<file path="src/rtl/adder_tree_pkg.sv">
// Shared sizing helpers for the pipelined adder tree: level count, result width
// and the number of partial sums alive at each tree level.
package adder_tree_pkg;

  function automatic int clog2(input int n);
    int r;
    int v;
    r = 0;
    v = 1;
    while (v < n) begin
      v = v << 1;
      r++;
    end
    return r;
  endfunction

  // A single lane still gets one register stage, so depth never drops to zero.
  function automatic int calc_lvls(input int num_in);
    return (clog2(num_in) < 1) ? 1 : clog2(num_in);
  endfunction

  function automatic int calc_out_w(input int data_w, input int num_in);
    return data_w + clog2(num_in);
  endfunction

  function automatic int elem_cnt(input int num_in, input int lvl);
    return (num_in + (1 << lvl) - 1) >> lvl;
  endfunction

endpackage

</file>
<file path="src/rtl/pipelined_adder_tree_if.sv">
// Valid/ready bus of the adder tree; sat_out exists only when ADDER_TREE_SAT_EN
// is defined. master = upstream/downstream side, slave = the tree itself.
interface pipelined_adder_tree_if
  import adder_tree_pkg::*;
#(
  parameter int DATA_W = 32,
  parameter int NUM_IN = 4
);
  localparam int OUT_W = calc_out_w(DATA_W, NUM_IN);

  logic                     in_valid;
  logic                     in_ready;
  logic [DATA_W*NUM_IN-1:0] data_in;
  logic                     out_valid;
  logic                     out_ready;
  logic [OUT_W-1:0]         data_out;
`ifdef ADDER_TREE_SAT_EN
  logic                     sat_out;

  modport master (output in_valid, data_in, out_ready,
                  input  in_ready, out_valid, data_out, sat_out);
  modport slave  (input  in_valid, data_in, out_ready,
                  output in_ready, out_valid, data_out, sat_out);
`else
  modport master (output in_valid, data_in, out_ready,
                  input  in_ready, out_valid, data_out);
  modport slave  (input  in_valid, data_in, out_ready,
                  output in_ready, out_valid, data_out);
`endif
endinterface

</file>
<file path="src/rtl/adder_tree_level.sv">
// One registered level of the adder tree: pairwise adds with one bit of growth,
// odd leftover element passes through extended.
module adder_tree_level #(
  parameter int IN_W   = 32,
  parameter int IN_CNT = 4,
  parameter int SIGNED = 1,
  localparam int OUT_CNT = (IN_CNT + 1) / 2,
  localparam int OUT_W   = IN_W + 1
) (
  input  logic                     clk,
  input  logic                     rst,
  input  logic                     adv,
  input  logic                     in_vld,
  input  logic [IN_CNT*IN_W-1:0]   in_vec,
  output logic                     out_vld,
  output logic [OUT_CNT*OUT_W-1:0] out_vec
);

  logic [OUT_CNT*OUT_W-1:0] sum_w;
  logic [OUT_CNT*OUT_W-1:0] vec_d, vec_q;
  logic                     vld_d, vld_q;

  function automatic logic [OUT_W-1:0] extend(input logic [IN_W-1:0] x);
    return {(SIGNED != 0) ? x[IN_W-1] : 1'b0, x};
  endfunction

  for (genvar j = 0; j < OUT_CNT; j++) begin : g_elem
    logic [OUT_W-1:0] a_ext;
    logic [OUT_W-1:0] b_ext;
    assign a_ext = extend(in_vec[2*j*IN_W +: IN_W]);
    if (2*j + 1 < IN_CNT) begin : g_pair
      assign b_ext = extend(in_vec[(2*j+1)*IN_W +: IN_W]);
    end else begin : g_odd
      assign b_ext = '0;
    end
    assign sum_w[j*OUT_W +: OUT_W] = a_ext + b_ext;
  end

  // Data is not gated by valid: bubbles shift through like real beats.
  always_comb begin
    vec_d = vec_q;
    vld_d = vld_q;
    if (adv) begin
      vec_d = sum_w;
      vld_d = in_vld;
    end
  end

  always_ff @(posedge clk or posedge rst) begin
    if (rst) begin
      vec_q <= '0;
      vld_q <= 1'b0;
    end else begin
      vec_q <= vec_d;
      vld_q <= vld_d;
    end
  end

  assign out_vec = vec_q;
  assign out_vld = vld_q;

endmodule

</file>
<file path="src/rtl/pipelined_adder_tree.sv">
// Pipelined full-precision adder tree with a global stall; ADDER_TREE_SAT_EN adds
// an output clamp to the DATA_W range plus the sat_out flag.
module pipelined_adder_tree
  import adder_tree_pkg::*;
#(
  parameter int DATA_W = 32,
  parameter int NUM_IN = 4,
  parameter int SIGNED = 1
) (
  input logic                   clk,
  input logic                   rst,
  pipelined_adder_tree_if.slave bus
);

  localparam int LVLS  = calc_lvls(NUM_IN);
  localparam int OUT_W = calc_out_w(DATA_W, NUM_IN);
  localparam int FIN_W = DATA_W + LVLS;

  logic             adv;
  logic [FIN_W-1:0] fin_vec;
  logic             fin_vld;

  // Whole pipeline moves in lockstep; only the output register can stall it.
  assign adv          = !bus.out_valid || bus.out_ready;
  assign bus.in_ready = adv;

  for (genvar n = 1; n <= LVLS; n++) begin : g_lvl
    localparam int IW = DATA_W + n - 1;
    localparam int IC = elem_cnt(NUM_IN, n - 1);
    localparam int OC = elem_cnt(NUM_IN, n);

    logic [IC*IW-1:0]     vin;
    logic                 vin_vld;
    logic [OC*(IW+1)-1:0] vec;
    logic                 vld;

    if (n == 1) begin : g_src
      assign vin     = bus.data_in;
      assign vin_vld = bus.in_valid;
    end else begin : g_chain
      assign vin     = g_lvl[n-1].vec;
      assign vin_vld = g_lvl[n-1].vld;
    end

    adder_tree_level #(
      .IN_W   (IW),
      .IN_CNT (IC),
      .SIGNED (SIGNED)
    ) u_level (
      .clk     (clk),
      .rst     (rst),
      .adv     (adv),
      .in_vld  (vin_vld),
      .in_vec  (vin),
      .out_vld (vld),
      .out_vec (vec)
    );

    if (n == LVLS) begin : g_last
      assign fin_vec = vec;
      assign fin_vld = vld;
    end
  end

  assign bus.out_valid = fin_vld;

`ifdef ADDER_TREE_SAT_EN
  localparam logic [FIN_W-1:0] SMAX = {{(FIN_W-DATA_W+1){1'b0}}, {(DATA_W-1){1'b1}}};
  localparam logic [FIN_W-1:0] SMIN = {{(FIN_W-DATA_W+1){1'b1}}, {(DATA_W-1){1'b0}}};
  localparam logic [FIN_W-1:0] UMAX = {{(FIN_W-DATA_W){1'b0}}, {DATA_W{1'b1}}};

  logic [FIN_W-1:0] clamped;
  logic             clip;

  // Clamp is combinational after the final register, so latency is unchanged
  // and the held output stays stable during a stall.
  always_comb begin
    clamped = fin_vec;
    clip    = 1'b0;
    if (SIGNED != 0) begin
      if ($signed(fin_vec) > $signed(SMAX)) begin
        clamped = SMAX;
        clip    = 1'b1;
      end else if ($signed(fin_vec) < $signed(SMIN)) begin
        clamped = SMIN;
        clip    = 1'b1;
      end
    end else if (fin_vec > UMAX) begin
      clamped = UMAX;
      clip    = 1'b1;
    end
  end

  assign bus.data_out = clamped[OUT_W-1:0];
  assign bus.sat_out  = fin_vld && clip;
`else
  assign bus.data_out = fin_vec[OUT_W-1:0];
`endif

endmodule

</file>
<file path="src/flat_wrapper.sv">
// flat-port wrapper written by rule: the top's interface ports become plain ports
module pipelined_adder_tree_flat import adder_tree_pkg::*;
#(
  parameter int DATA_W = 32,
  parameter int NUM_IN = 4,
  parameter int SIGNED = 1
)
  (clk, rst, bus_in_valid, bus_data_in, bus_out_ready, bus_in_ready, bus_out_valid, bus_data_out);
  pipelined_adder_tree_if #(.DATA_W(DATA_W), .NUM_IN(NUM_IN)) bus_i ();
  input logic clk;
  input logic rst;
  input wire logic [$bits(bus_i.in_valid)-1:0] bus_in_valid;
  input wire logic [$bits(bus_i.data_in)-1:0] bus_data_in;
  input wire logic [$bits(bus_i.out_ready)-1:0] bus_out_ready;
  output wire logic [$bits(bus_i.in_ready)-1:0] bus_in_ready;
  output wire logic [$bits(bus_i.out_valid)-1:0] bus_out_valid;
  output wire logic [$bits(bus_i.data_out)-1:0] bus_data_out;
  assign bus_i.in_valid = bus_in_valid;
  assign bus_i.data_in = bus_data_in;
  assign bus_i.out_ready = bus_out_ready;
  assign bus_in_ready = bus_i.in_ready;
  assign bus_out_valid = bus_i.out_valid;
  assign bus_data_out = bus_i.data_out;
  pipelined_adder_tree #(.DATA_W(DATA_W), .NUM_IN(NUM_IN), .SIGNED(SIGNED)) u_core (.clk(clk), .rst(rst), .bus(bus_i));
endmodule
</file>
<file path="config.mk">
export PLATFORM = ihp-sg13g2
export DESIGN_NAME = pipelined_adder_tree_flat
export DESIGN_NICKNAME = d
export VERILOG_FILES = /design/src/rtl/adder_tree_pkg.sv /design/src/rtl/pipelined_adder_tree_if.sv /design/src/rtl/adder_tree_level.sv /design/src/rtl/pipelined_adder_tree.sv /design/src/flat_wrapper.sv
export SDC_FILE = /design/constraint.sdc
export NUM_CORES = 1
export LEC_CHECK = 0
export BUFFER_PORTS_ARGS = -buffer_cell sg13g2_buf_2
export CAP_MARGIN = 10
export CELL_PAD_IN_SITES_DETAIL_PLACEMENT = 1
export CELL_PAD_IN_SITES_GLOBAL_PLACEMENT = 2
export CORE_UTILIZATION = 39
export DETAILED_ROUTE_END_ITERATION = 10
export PLACE_DENSITY_LB_ADDON = 0.1
export SYNTH_ARGS = -nofsm -noshare
export SYNTH_HDL_FRONTEND = slang
export SYNTH_HIERARCHICAL = 1
export SYNTH_SLANG_ARGS = --single-unit
</file>
<file path="constraint.sdc">
create_clock -name clk -period 6 [get_ports clk]
set_input_delay 0.6 -clock clk [delete_from_list [all_inputs] [get_ports clk]]
set_output_delay 0.6 -clock clk [all_outputs]
set_load 0.02 [all_outputs]
</file>
Word-level counts from Yosys, hierarchy flattened:

Index checks and enable logic that the tools add are counted.

* output and inout bits: 36
* register bits after elaboration: 102
* bits of input ports: 132

* reduce and logical (&&, ||, !) cells: 2
* $add $sub $neg: 3

Operator list (count)
* adder 32 x 32 -> 33 bit: 2
* adder 33 x 33 -> 34 bit: 1
* logical NOT 1 bit: 1
* logical OR 1 bit: 1

Longest topological paths before layout:

Gate-level depths: netlist of run 1.

* depth after elaboration: 2
* gate-level depth with buffers: 15
* mapped depth without buffers: 13

Modules after synthesis:

The synthesis of run 1 kept the hierarchy.

Modules (own cells, without submodules)
* adder_tree_level (u_core.g_lvl[1].u_level): cells an instance 722, instances 1, area each 10044.2 µm²
* adder_tree_level (u_core.g_lvl[2].u_level): cells an instance 399, instances 1, area each 5535.5 µm²
* pipelined_adder_tree: cells an instance 1, instances 1, area each 9.1 µm²

Worst setup path before layout of run 1:

No wires, ideal clock.

* path kind: input-to-reg
* from: in bus_data_in[68]
* to: reg u_core.g_lvl[1].u_level.vec_q[64]
* stages: 15
* data required time: 5879 ps
* library setup time: 121 ps
* arrival: 2271 ps
* buffers on the path: 2
* setup slack: 3608 ps
* cells stage by stage: or2_2 > buf_8 > nand3_1 > a21oi_2 > nor4_1 > nor3_2 > nand3_1 > a21oi_2 > o21ai_1 > a221oi_1 > buf_2 > nor4_1 > or4_1 > or4_1 > nand4_1

* cells in the longest elaborated chain, start to end: 1

Ends and longest elaborated chain
* start: declaration: line flat_wrapper.sv:13 `input wire logic [$bits(bus_i.data_in)-1:0] bus_data_in;`
* adder 32 x 32 -> 33 bit: line adder_tree_level.sv:36 `assign sum_w[j*OUT_W +: OUT_W] = a_ext + b_ext;`
* end signal: assignment: line adder_tree_level.sv:54 `vec_q <= vec_d;`
* end: declaration: line adder_tree_level.sv:20 `logic [OUT_CNT*OUT_W-1:0] vec_d, vec_q;`

Every way passes these cells.
A chain may end at the register's enable or synchronous reset.

Worst setup path after layout of run 1:

* from: in bus_data_in[96]
* to: reg u_core.g_lvl[1].u_level.vec_q[64]

Same word-level chain as after synthesis.

==> results.md, run 1 <==
* Crit-path max FO at 6
* Min-delay worst type: reg -> reg
* Vias per cell at between 6 and 7
* Seq pwr share at approximately 45%
* Number of iterations in the first detailed-routing pass at 4
* Total Routing Usage GR at between 8 and 9%
* Max Fclk at roughly 380 MHz
* Post-Route Setup TNS at 0 ns
* Clk sink count at 102
* Clock Pin Slew Worst Setup and Hold Paths at around 0.030 ns
* Max VDD drop at about 0.0037 V
* Diode count at 0
* PostCTS Resize Cnt at 0
* Initial Utilization at between 30 and 40%
* Die area at ~0.055 mm²
* Synthesis Warnings at 6
* Final net count at 1433
* Placed cells at roughly 1300
* Root Buffer Master: buf_8
* Netlist cell types at 38
* Relative slew slack at between 80% and 90%
* # IOs at roughly 170
* Synth Register Bits at just over 100
* Critical path class: in -> reg
* First-pass GRT wire length at 53.6 mm
* Rows at 52
* Tmin final at 2.60 ns
* Arr. time, crit path at ~2.8 ns
* Metal2 Resource Use GR at approximately a fifth
* Clock Skews at between 0.005 and 0.006 ns
* Vias in the first global route at 8605
* Setup Buffers After CTS at 0
* Number of max-fanout violations in the final report at 1
* Core Util, Final at 45.1%
* Status: complete, but fails checks
* Worst-Margin Slew at between 0.4 and 0.5 ns
* Failing checks: fanout limit
* Hold_buf cts at 0
* Tap Count at 0
* Core area at about 0.039 mm²
* Ratio of cells with drive above 1 in the final layout at about 16%
* Busiest grt layer: Metal2
* Setup violations, final at 0
* Drt total wl at approximately 34 mm
* Required @ worst endpoint at 6.18 ns
* TritonCTS clock tree: done
* Final Cycle Share at between 40 and 50%
* Post-DP HPWL at 28.5 mm
* Leakage at around 1.3 µW
* Remaining antenna violation count at 0
* RSZ-0062 raised after global routing: false
* Max clock buf depth at 2
* Internal power at 2190 µW
* Max-slew violations at 0
* Skew-Pair Late Insertion Delay at around 0.30 ns
* Residual DRC at 0
* IO Port Bufs at between 150 and 200
* Routed wire per std cell at about 26 µm
* Final hold vios at 0
* Syn_nets at roughly 1300
* Grt ovf at 0
* Placed Area at 0.0169 mm²
* Via Count at roughly 7900
* CP Launch Type: input pin
* Metal3 Resource Use GR at between 10% and 20%
* Area Overhead vs Synth at 13.3%
* Post-route cell area at ~0.018 mm²
* Synth Area per Inst at roughly 14 µm²
* Largest net degree at the start of global routing at 17
* Sequential Area at 0.00500 mm²
* Mapped Cells at 1122
* Gate power share at 35.6%
* Initial antenna violation count at 0
* Switching share of power at a little under a third
* Max cap viols at 0
* Die width at 235 µm
* CTS buffer count at 17
* Switch Pwr at about 970 µW
* FILL cells at between 2000 and 3000
* Pwr Density at between 150 and 200 mW/mm²
* Register area share after synthesis at ~32%
* Cell Count, Final, Fillers Out at 1309
* Mapped Area at 0.0156 mm²
* Metal4 usage at 0%
* CP Capture Type: flop
* Global placer's final weighted congestion at 0.518
* Iter 0 DRT Violations at 283
* Chip Height at 235 µm
* Clock power share at slightly below 20%
* H-Tree Depth at 4
* Area of the multi-input gates at around 0.01 mm²
-- sequential cells by signal (all words and copies together), names as in the netlist --
signal                        cells
u_core/g_lvl.u_level/out_vec    100
u_core/g_lvl.u_level/out_vld      2
-- Yosys cell counts (all sizes together) --
| master | n | area [µm²] |
|---|---|---|
| xor2 | 45 | 653 |
| dfrbpq | 102 | 5000 |
| a22oi | 16 | 174 |
| nand4 | 14 | 152 |
| nand2b | 9 | 81.6 |
| buf | 53 | 577 |
| and4 | 2 | 30.8 |
| nor3 | 31 | 296 |
| nor2 | 129 | 940 |
| nand3b | 4 | 50.8 |
| mux2 | 40 | 726 |
| a21o | 30 | 385 |
| and3 | 6 | 76.2 |
| o21ai | 94 | 853 |
| nor4 | 14 | 185 |
| a221oi | 16 | 232 |
| or3 | 11 | 140 |
| nand3 | 38 | 345 |
| xnor2 | 133 | 1930 |
| inv | 51 | 279 |
| nor2b | 8 | 72.6 |
| a21oi | 127 | 1180 |
| nand2 | 85 | 617 |
| or2 | 34 | 318 |
| or4 | 4 | 58.1 |
| and2 | 26 | 236 |
-- cell families (layout without fill, tap and decap cells) --
| group | after synthesis | after routing | synth area share (%) |
|---|---|---|---|
| AOI/OAI and AO/OA | 283 | 283 | 18.1 |
| xor gates and xnor gates | 178 | 178 | 16.6 |
| buffers and inverters | 104 | 291 | 5.49 |
| DFF | 102 | 102 | 32.1 |
| muxes | 40 | 40 | 4.66 |
| and+or+nand+nor | 415 | 415 | 23.1 |
-- per-layer routing --
metal	wire length (µm)	share of wire, %
Metal2	17400	51
Metal3	16300	48
Metal4	297	0.87
Metal5	0	0
-- final timing paths --
| check | end | from | depth (start not counted) | slack, ns |
|---|---|---|---|---|
| worst max-delay path | u_core/g_lvl[1].u_level/out_vec[64]$_DFFE_PP0P_ | bus_data_in[96] | 14 | 3.40 |
| worst min-delay path | u_core/g_lvl[2].u_level/out_vec[1]$_DFFE_PP0P_ | u_core/g_lvl[2].u_level/out_vec[1]$_DFFE_PP0P_ | 2 | 0.30 |
| worst min register to register | u_core/g_lvl[2].u_level/out_vec[1]$_DFFE_PP0P_ | u_core/g_lvl[2].u_level/out_vec[1]$_DFFE_PP0P_ | 2 | 0.30 |
| min in group asynchronous | u_core/g_lvl[1].u_level/out_vec[0]$_DFFE_PP0P_ | rst | 2 | 0.66 |
| worst max register to register | u_core/g_lvl[2].u_level/out_vec[33]$_DFFE_PP0P_ | u_core/g_lvl[1].u_level/out_vec[33]$_DFFE_PP0P_ | 11 | 3.87 |
| max in group asynchronous | u_core/g_lvl[1].u_level/out_vec[53]$_DFFE_PP0P_ | rst | 6 | 4.46 |
-- cell usage in the layout, fill, tap and decap left out, drive strengths merged, types with 14 or more instances in the layout --
cell type / netlist / routed
a21o: 30 / 30
a21oi: 127 / 127
a221oi: 16 / 16
a22oi: 16 / 16
and2: 26 / 26
buf: 53 / 230
dfrbpq: 102 / 102
inv: 51 / 61
mux2: 40 / 40
nand2: 85 / 85
nand3: 38 / 38
nand4: 14 / 14
nor2: 129 / 129
nor3: 31 / 31
nor4: 14 / 14
o21ai: 94 / 94
or2: 34 / 34
xnor2: 133 / 133
xor2: 45 / 45
-- power groups by stage --
stage	logic [µW]	clock network [µW]	registers, µW
4_1_cts	1140	627	1430
6_report	1130	617	1420
3_3_place_gp	1120	0	1430
3_5_place_dp	1140	0	1430
2_1_floorplan	806	0	1420
5_1_grt	1250	655	1450
-- area by class of cell --
cell class	instances	area share, %
inverter	51	1.58
clock inverter	10	0.308
sequential	102	28.3
multi-input combinational	916	55.1
clock buffer	17	4.24
timing repair buffer	213	10.5
-- worst max-delay path, cell delays in order --
cell	delay, ns
buf_2	0.07
a22oi_1	0.07
or2_2	0.17
a21oi_2	0.09
nor4_1	0.07
nor3_2	0.23
nand3_1	0.19
a21oi_2	0.18
o21ai_1	0.12
a221oi_1	0.34
nor4_1	0.12
or4_1	0.27
or4_1	0.22
nand4_1	0.04
-- metrics by stage --
step	worst slack (ns)	power, µW	hold WS [ns]
final	3.40	3160	0.295
after global routing	3.07	3360	0.312
after CTS	3.31	3200	0.301
after detailed placement	2.99	2570	0.290
after global placement	3.07	2550	0.287
after floorplan	3.61	2230	0.272
Note: power is estimated with default switching activity, not from simulation.
==> run 2, diff against run 1 <==
--- a/config.mk
+++ b/config.mk
@@ -5,11 +5,12 @@
 export SDC_FILE = /design/constraint.sdc
 export NUM_CORES = 1
 export LEC_CHECK = 0
+export ABC_AREA = 1
 export BUFFER_PORTS_ARGS = -buffer_cell sg13g2_buf_2
 export CAP_MARGIN = 10
 export CELL_PAD_IN_SITES_DETAIL_PLACEMENT = 1
 export CELL_PAD_IN_SITES_GLOBAL_PLACEMENT = 2
-export CORE_UTILIZATION = 39
+export CORE_UTILIZATION = 34
 export DETAILED_ROUTE_END_ITERATION = 10
 export PLACE_DENSITY_LB_ADDON = 0.1
 export SYNTH_ARGS = -nofsm -noshare
==> constraint.sdc (replaced) <==
create_clock -name clk -period 2.7 [get_ports clk]
set_input_delay 0.27 -clock clk [delete_from_list [all_inputs] [get_ports clk]]
set_output_delay 0.27 -clock clk [all_outputs]
set_load 0.02 [all_outputs]
==> results.md, run 2 <==
* Final Cycle Share at between 90% and 100%
* Switch Pwr at 1820 µW (was 974 µW)
* Delay-heaviest family, CP: simple AND/OR/NAND/NOR gates (unchanged)
* Hold_buf cts at 0 (unchanged)
* Max-slew violations at 0 (unchanged)
* CTS buffer count at 17 (unchanged)
* Clock power share at 21.5% (was 19.5%)
* Via Count at 7366 (was 7917)
* Max VDD drop at 0.00768 V (was 0.00368 V)
* Global placer's final weighted congestion at 0.520 (was 0.518)
* CP dominant cell by count: nand2_2
* Slowest stage delay, CP at 0.15 ns (was 0.34 ns)
* Diode count at 0 (unchanged)
* RSZ-0062 raised after global routing: true (was false)
* Tmin final at 2.45 ns
* First-pass GRT wire length at 47.6 mm (was 53.6 mm)
* Synthesis Warnings at 6 (unchanged)
* Required @ worst endpoint at 2.88 ns (was 6.18 ns)
* Share of the synthesized area in the top cell type at 35.8% (was 32.1%)
* Main area contributors after synthesis: dfrbpq_1 (36%), nand2_1 (12%), nor2_1 (10%) (was dfrbpq_1 (32%), xnor2_1 (12%), a21oi_1 (7.0%))
* Vias per cell at 5.22 (was 6.05)
* Hold Startpoint: bus_data_in[95] (was u_core/g_lvl[2].u_level/out_vec[1]$_DFFE_PP0P_)
* Number of flip-flops in the largest register at 100 (unchanged)
* Status: complete, but fails checks (unchanged)
* Cell Count, Final, Fillers Out at 1411 (was 1309)
* Register area share after synthesis at 35.8% (was 32.1%)
* Area Overhead vs Synth at 21.1% (was 13.3%)
* Mapped Area at 0.0140 mm² (was 0.0156 mm²)
* Core Util, Final at 41.8% (was 45.1%)
* Arr. time, crit path at 2.63 ns (was 2.79 ns)
* Most used DFF post-synth: dfrbpq_1 (unchanged)
* Rows at 53 (was 52)
* Skew-Pair Late Insertion Delay at 0.30 ns (about the same)
* Most common cell in the netlist: nand2_1 (was xnor2_1)
* Die area at 0.0565 mm² (was 0.0552 mm²)
* R2r worst-path depth at 33 (was 11)
* Crit path buf inv count at 2 (was 1)
* Worst-Margin Slew at 0.247 ns (was 0.427 ns)
* Drt total wl at 29.4 mm (was 34.1 mm)
* Initial Utilization at 34.5% (was 39.8%)
* Yosys top cell by area: dfrbpq_1 (unchanged)
* Relative slew slack at 90.1% (was 83.0%)
* Reg2reg end: u_core/g_lvl[2].u_level/out_vec[32]$_DFFE_PP0P_ (was u_core/g_lvl[2].u_level/out_vec[33]$_DFFE_PP0P_)
* Syn_nets at 1271 (was 1254)
* Synth Register Bits at 102 (unchanged)
* CP Capture Type: flop (unchanged)
* Hold Path Depth at 3 (was 2)
* Placement Setup Slack at -0.134 ns (was 2.99 ns)
* Failing checks: fanout limit (unchanged)
* # IOs at 168 (unchanged)
* Internal power at 4450 µW (was 2190 µW)
* Switching share of power at 29.1% (was 30.8%)
* Tap Count at 0 (unchanged)
* Post-DP HPWL at 25.1 mm (was 28.5 mm)
* Setup violations, final at 0 (unchanged)
* Pwr Density at 371 mW/mm² (was 179 mW/mm²)
* Mapped Cells at 1139 (was 1122)
* Grt ovf at 0 (unchanged)
* Remaining antenna violation count at 0 (unchanged)
* CP Launch Type: input pin (unchanged)
* R2R Setup Slk at 0.30 ns (was 3.87 ns)
* Iter 0 DRT Violations at 239 (was 283)
* Netlist cell types at 27 (was 38)
* Synth Area per Inst at 12.3 µm² (was 13.9 µm²)
* Total Routing Usage GR at 6.89% (was 8.13%)
* Leakage at 1.42 µW (was 1.32 µW)
* Max Fclk at approximately 410 MHz
* Number of iterations in the first detailed-routing pass at 4 (unchanged)
* TritonCTS clock tree: done (unchanged)
* Slowest CP cell: nand3_1 (was a221oi_1)
* Reg-to-Reg Start: u_core/g_lvl[1].u_level/out_vec[33]$_DFFE_PP0P_ (unchanged)
* Final worst setup slack at 0.252 ns (was 3.40 ns)
* Initial antenna violation count at 0 (unchanged)
* Crit-path max FO at 2 (was 6)
* Root Buffer Master: buf_8 (unchanged)
* Commonest cells post-synth: nand2_1 (222), nor2_1 (198), a21oi_1 (138), inv_1 (104), dfrbpq_1 (102) (was xnor2_1 (133), nor2_1 (128), a21oi_1 (121), dfrbpq_1 (102), o21ai_1 (94))
* Placed cells at 1373 (was 1282)
* Post-Route Setup TNS at 0 ns (unchanged)
* Clock Skews at 0.00287 ns (was 0.00587 ns)
* Gate power share at 31.8% (was 35.6%)
* H-Tree Depth at 4 (unchanged)
* Min-delay worst type: in -> reg (was reg -> reg)
* Max clock buf depth at 2 (unchanged)
* Most frequent cells in the layout: nand2_1 (216), nor2_1 (198), buf_2 (166) (was buf_2 (167), xnor2_1 (133), nor2_1 (128))
* Clk sink count at 102 (unchanged)
* Final hold vios at 0 (unchanged)
* Final net count at 1535 (was 1433)
* Largest net degree at the start of global routing at 17 (unchanged)
* Seq pwr share at 46.6% (was 44.9%)
* Number of max-fanout violations in the final report at 1 (unchanged)
* Pwr Total at 6270 µW (was 3160 µW)
* Critical path class: in -> reg (unchanged)
* Max cap viols at 0 (unchanged)
* Die width at 238 µm (was 235 µm)
* Vias in the first global route at 8143 (was 8605)
* Routed wire per std cell at 20.8 µm (was 26.0 µm)
* Residual DRC at 0 (unchanged)
* Clock Pin Slew Worst Setup and Hold Paths at 0.03 ns (about the same)
* Core area at 0.0405 mm² (was 0.0392 mm²)
* IO Port Bufs at 167 (unchanged)
* Ratio of cells with drive above 1 in the final layout at 20.5% (was 15.7%)
* Worst Hold Path EP: u_core/g_lvl[1].u_level/out_vec[65]$_DFFE_PP0P_ (was u_core/g_lvl[2].u_level/out_vec[1]$_DFFE_PP0P_)
* Most common cell after layout, fill and taps aside: nand2_1 (was buf_2)
* Chip Height at 238 µm (was 235 µm)
==> run 2: cells by family (layout without fill, tap and decap cells) <==
family	count (synthesis)	after routing	share of synthesized area, %
and+or+nand+nor	646	646	37.7
AOI/OAI and AO/OA	166	166	10.9
buffers and inverters	132	404	5.92
DFF	102	102	35.8
xor gates and xnor gates	91	91	9.45
muxes	2	2	0.260
==> run 2: what timing repair did <==
| action | in CTS | in global routing |
|---|---|---|
| resized for setup | 0 | 12 |
| endpoints found under the setup margin | 0 | 10 |
| setup buffers | 0 | 11 |
==> run 2: final cells by class <==
type,count,area (µm²)
repair buffers,266,2310
multi-input cells,905,8180
flip-flops and latches,102,5000
clock buffers,17,749
fillers,3095,23600
clock inverters,10,54.4
inverters,111,640
==> run 2: worst reg2reg max path, delay by kind of cell (launching register included) <==
| kind | cells | stage delay, ns |
|---|---|---|
| AO/OA/AOI/OAI | 1 | 0.15 |
| AND/OR/NAND/NOR | 32 | 1.94 |
| flip-flops | 1 | 0.20 |
==> run 2: how the worst max path moves through the flow <==
stage | startpoint | slack [ns] | end | depth (start not counted)
6_report | bus_data_in[97] | 0.25 | u_core/g_lvl[1].u_level/out_vec[59]$_DFFE_PP0P_ | 32
5_1_grt | bus_data_in[65] | -0.07 | u_core/g_lvl[1].u_level/out_vec[59]$_DFFE_PP0P_ | 32
4_1_cts | bus_data_in[65] | 0.19 | u_core/g_lvl[1].u_level/out_vec[59]$_DFFE_PP0P_ | 32
3_5_place_dp | bus_data_in[32] | -0.13 | u_core/g_lvl[1].u_level/out_vec[31]$_DFFE_PP0P_ | 37
3_3_place_gp | bus_data_in[65] | -0.10 | u_core/g_lvl[1].u_level/out_vec[59]$_DFFE_PP0P_ | 32
2_1_floorplan | bus_data_in[97] | 0.35 | u_core/g_lvl[1].u_level/out_vec[64]$_DFFE_PP0P_ | 34
==> run 2: layer usage <==
metal	wire length, µm	GRT usage (%)
Metal5	0	0
Metal4	204	0
Metal3	13100	11.3
Metal2	16000	16.8
==> run 2: per-stage QoR <==
stage | instance area (µm²) | hold slack, ns
after global placement | 15900 | 0.280
after detailed placement | 15900 | 0.286
after CTS | 16700 | 0.140
final | 16900 | 0.159
after global routing | 16900 | 0.148
after floorplan | 14000 | 0.278
==> run 2: power by group through the flow <==
stage	Sequential [µW]	Combinational, µW	Clock [µW]
2_1_floorplan	3020	1270	0
3_3_place_gp	2940	1990	0
3_5_place_dp	2950	2020	0
4_1_cts	2940	2030	1380
5_1_grt	2980	2270	1440
6_report	2930	2000	1350
==> run 3, diff against run 2 <==
==> constraint.sdc (replaced) <==
create_clock -name clk -period 2.7 [get_ports clk]
set_input_delay 0.54 -clock clk [delete_from_list [all_inputs] [get_ports clk]]
set_output_delay 0.54 -clock clk [all_outputs]
set_load 0.02 [all_outputs]
==> results.md, run 3 (synthesized netlist as in run 2, its figures left out) <==
* Vias in the first global route at 8175 (was 8143)
* Status: complete, but fails checks (unchanged)
* Setup violations, final at 1 (was 0)
* Max clock buf depth at 2 (unchanged)
* CP Capture Type: flop (unchanged)
* TritonCTS clock tree: done (unchanged)
* Hold_buf cts at 0 (unchanged)
* Tmin final at 2.71 ns (was 2.45 ns)
* Final net count at 1606 (was 1535)
* Arr. time, crit path at 2.88 ns (was 2.63 ns)
* Initial Utilization at 34.5% (unchanged)
* Initial antenna violation count at 0 (unchanged)
* IO Port Bufs at 167 (unchanged)
* Max Fclk at 369 MHz (was 409 MHz)
* H-Tree Depth at 4 (unchanged)
* Most common cell after layout, fill and taps aside: nor2_1 (was nand2_1)
* Number of iterations in the first detailed-routing pass at 4 (unchanged)
* Total Routing Usage GR at 6.98% (was 6.89%)
* Placed Area at 0.0161 mm² (was 0.0159 mm²)
* Crit path buf inv count at 22 (was 2)
* Ratio of cells with drive above 1 in the final layout at 21.8% (was 20.5%)
* Chip Height at 238 µm (unchanged)
* # IOs at 168 (unchanged)
* Failing checks: fanout limit, setup timing (was fanout limit)
* Pwr Total at 6360 µW (was 6270 µW)
* Global placer's final weighted congestion at 0.516 (was 0.520)
* Post-DP HPWL at 25.5 mm (was 25.1 mm)
* Core area at 0.0405 mm² (unchanged)
* Vias per cell at 5.16 (was 5.22)
* Residual DRC at 0 (unchanged)
* Final hold vios at 0 (unchanged)
* Number of max-fanout violations in the final report at 1 (unchanged)
* Largest net degree at the start of global routing at 17 (unchanged)
* CTS buffer count at 17 (unchanged)
* Remaining antenna violation count at 0 (unchanged)
* Relative slew slack at 90.7% (was 90.1%)
* Routed wire per std cell at 20.6 µm (was 20.8 µm)
* Min-delay worst type: reg -> reg (was in -> reg)
* Clock Pin Slew Worst Setup and Hold Paths at 0.03 ns (about the same)
* Skew-Pair Late Insertion Delay at 0.30 ns (about the same)
* Slowest stage delay, CP at 0.12 ns (was 0.15 ns)
* Tap Count at 0 (unchanged)
* Rows at 53 (unchanged)
* Delay-heaviest family, CP: buffers and inverters (was simple AND/OR/NAND/NOR gates)
* Hold Startpoint: u_core/g_lvl[2].u_level/out_vec[17]$_DFFE_PP0P_ (was bus_data_in[95])
* Max-slew violations at 0 (unchanged)
* Max VDD drop at 0.00976 V (was 0.00768 V)
* Drt total wl at 30.5 mm (was 29.4 mm)
* Required @ worst endpoint at 2.87 ns (was 2.88 ns)
* Post-route cell area at 0.0177 mm² (was 0.0169 mm²)
* Area Overhead vs Synth at 26.5% (was 21.1%)
* Clock Skews at 0.00335 ns (was 0.00287 ns)
* Placement Setup Slack at -0.393 ns (was -0.134 ns)
* CP dominant cell by count: buf_1 (was nand2_2)
* Die area at 0.0565 mm² (unchanged)
* CP Launch Type: input pin (unchanged)
* Via Count at 7641 (was 7366)
* Critical path class: in -> reg (unchanged)
* Most frequent cells in the layout: nor2_1 (198), nand2_1 (194), buf_2 (167) (was nand2_1 (216), nor2_1 (198), buf_2 (166))
* Leakage at 1.37 µW (was 1.42 µW)
* First-pass GRT wire length at 48.0 mm (was 47.6 mm)
* Clk sink count at 102 (unchanged)
* Die width at 238 µm (unchanged)
* Diode count at 0 (unchanged)
* Pwr Density at 360 mW/mm² (was 371 mW/mm²)
* Reg-to-Reg Start: u_core/g_lvl[1].u_level/out_vec[0]$_DFFE_PP0P_ (was u_core/g_lvl[1].u_level/out_vec[33]$_DFFE_PP0P_)
* Slowest CP cell: xnor2_1 (was nand3_1)
* Number of flip-flops in the largest register at 100 (unchanged)
* Grt ovf at 0 (unchanged)
* Root Buffer Master: buf_8 (unchanged)
* Crit-path max FO at 2 (unchanged)
* Setup crit start: bus_data_in[33] (was bus_data_in[97])
* Final worst setup slack at -0.0112 ns (was 0.252 ns)
* Worst-Margin Slew at 0.234 ns (was 0.247 ns)
* Final Cycle Share at 100% (was 90.7%)
* RSZ-0062 raised after global routing: true (unchanged)
* Iter 0 DRT Violations at 261 (was 239)
* Max cap viols at 0 (unchanged)
run 3: what timing repair did:
action                     4_1_cts  5_1_grt
pin swaps                        0       13
resized for setup                9       39
setup endpoints to repair        6       21
setup buffers                    1       56
run 3: per-layer routing:
layer | vias up | GRT usage (%) | wire (µm)
Metal5 | - | 0 | 0
Metal4 | 0 | 0 | 124
Metal3 | 15 | 11.7 | 13400
Metal2 | 3315 | 16.6 | 16900
Metal1 | 4311 | - | -
run 3: stage by stage:
stage          util [%]  std cells  TNS (ns)  hold slack [ns]
2_1_floorplan         -       1139         0            0.278
3_3_place_gp       39.9       1398     -4.11            0.281
3_5_place_dp       39.9       1398     -5.23            0.288
4_1_cts            42.1       1426   -0.0486            0.298
5_1_grt            43.7       1482     -1.65            0.314
6_report           43.7       1482   -0.0112            0.294
run 3: final cells by class:
type / instances / area, µm²
clock buffers: 17 / 749
clock inverters: 10 / 54.4
fillers: 3090 / 22800
inverters: 111 / 642
multi-input cells: 905 / 8290
flip-flops and latches: 102 / 5000
repair buffers: 337 / 2960
run 3: where the power goes:
part	internal [µW]	switching (µW)	total, µW
sequential	2710	226	2930
clock	898	452	1350
combinational	891	1190	2080
run 3: worst register-to-register path: cells and delay by family (launching register included):
| family | cells | stage delay [ns] |
|---|---|---|
| and+or+nand+nor | 32 | 1.98 |
| DFF | 1 | 0.20 |
| AOI/OAI and AO/OA | 1 | 0.15 |
run 3: final timing paths:
check                           depth (start not counted)  slack, ns                                              end
min in group asynchronous                               2       0.57   u_core/g_lvl[2].u_level/out_vec[3]$_DFFE_PP0P_
worst max-delay path                                   35      -0.01   u_core/g_lvl[1].u_level/out_vec[8]$_DFFE_PP0P_
worst min-delay path                                    2       0.29  u_core/g_lvl[2].u_level/out_vec[17]$_DFFE_PP0P_
worst max register to register                         33       0.27  u_core/g_lvl[2].u_level/out_vec[32]$_DFFE_PP0P_
worst min register to register                          2       0.29  u_core/g_lvl[2].u_level/out_vec[17]$_DFFE_PP0P_
max in group asynchronous                               5       1.52  u_core/g_lvl[2].u_level/out_vec[24]$_DFFE_PP0P_
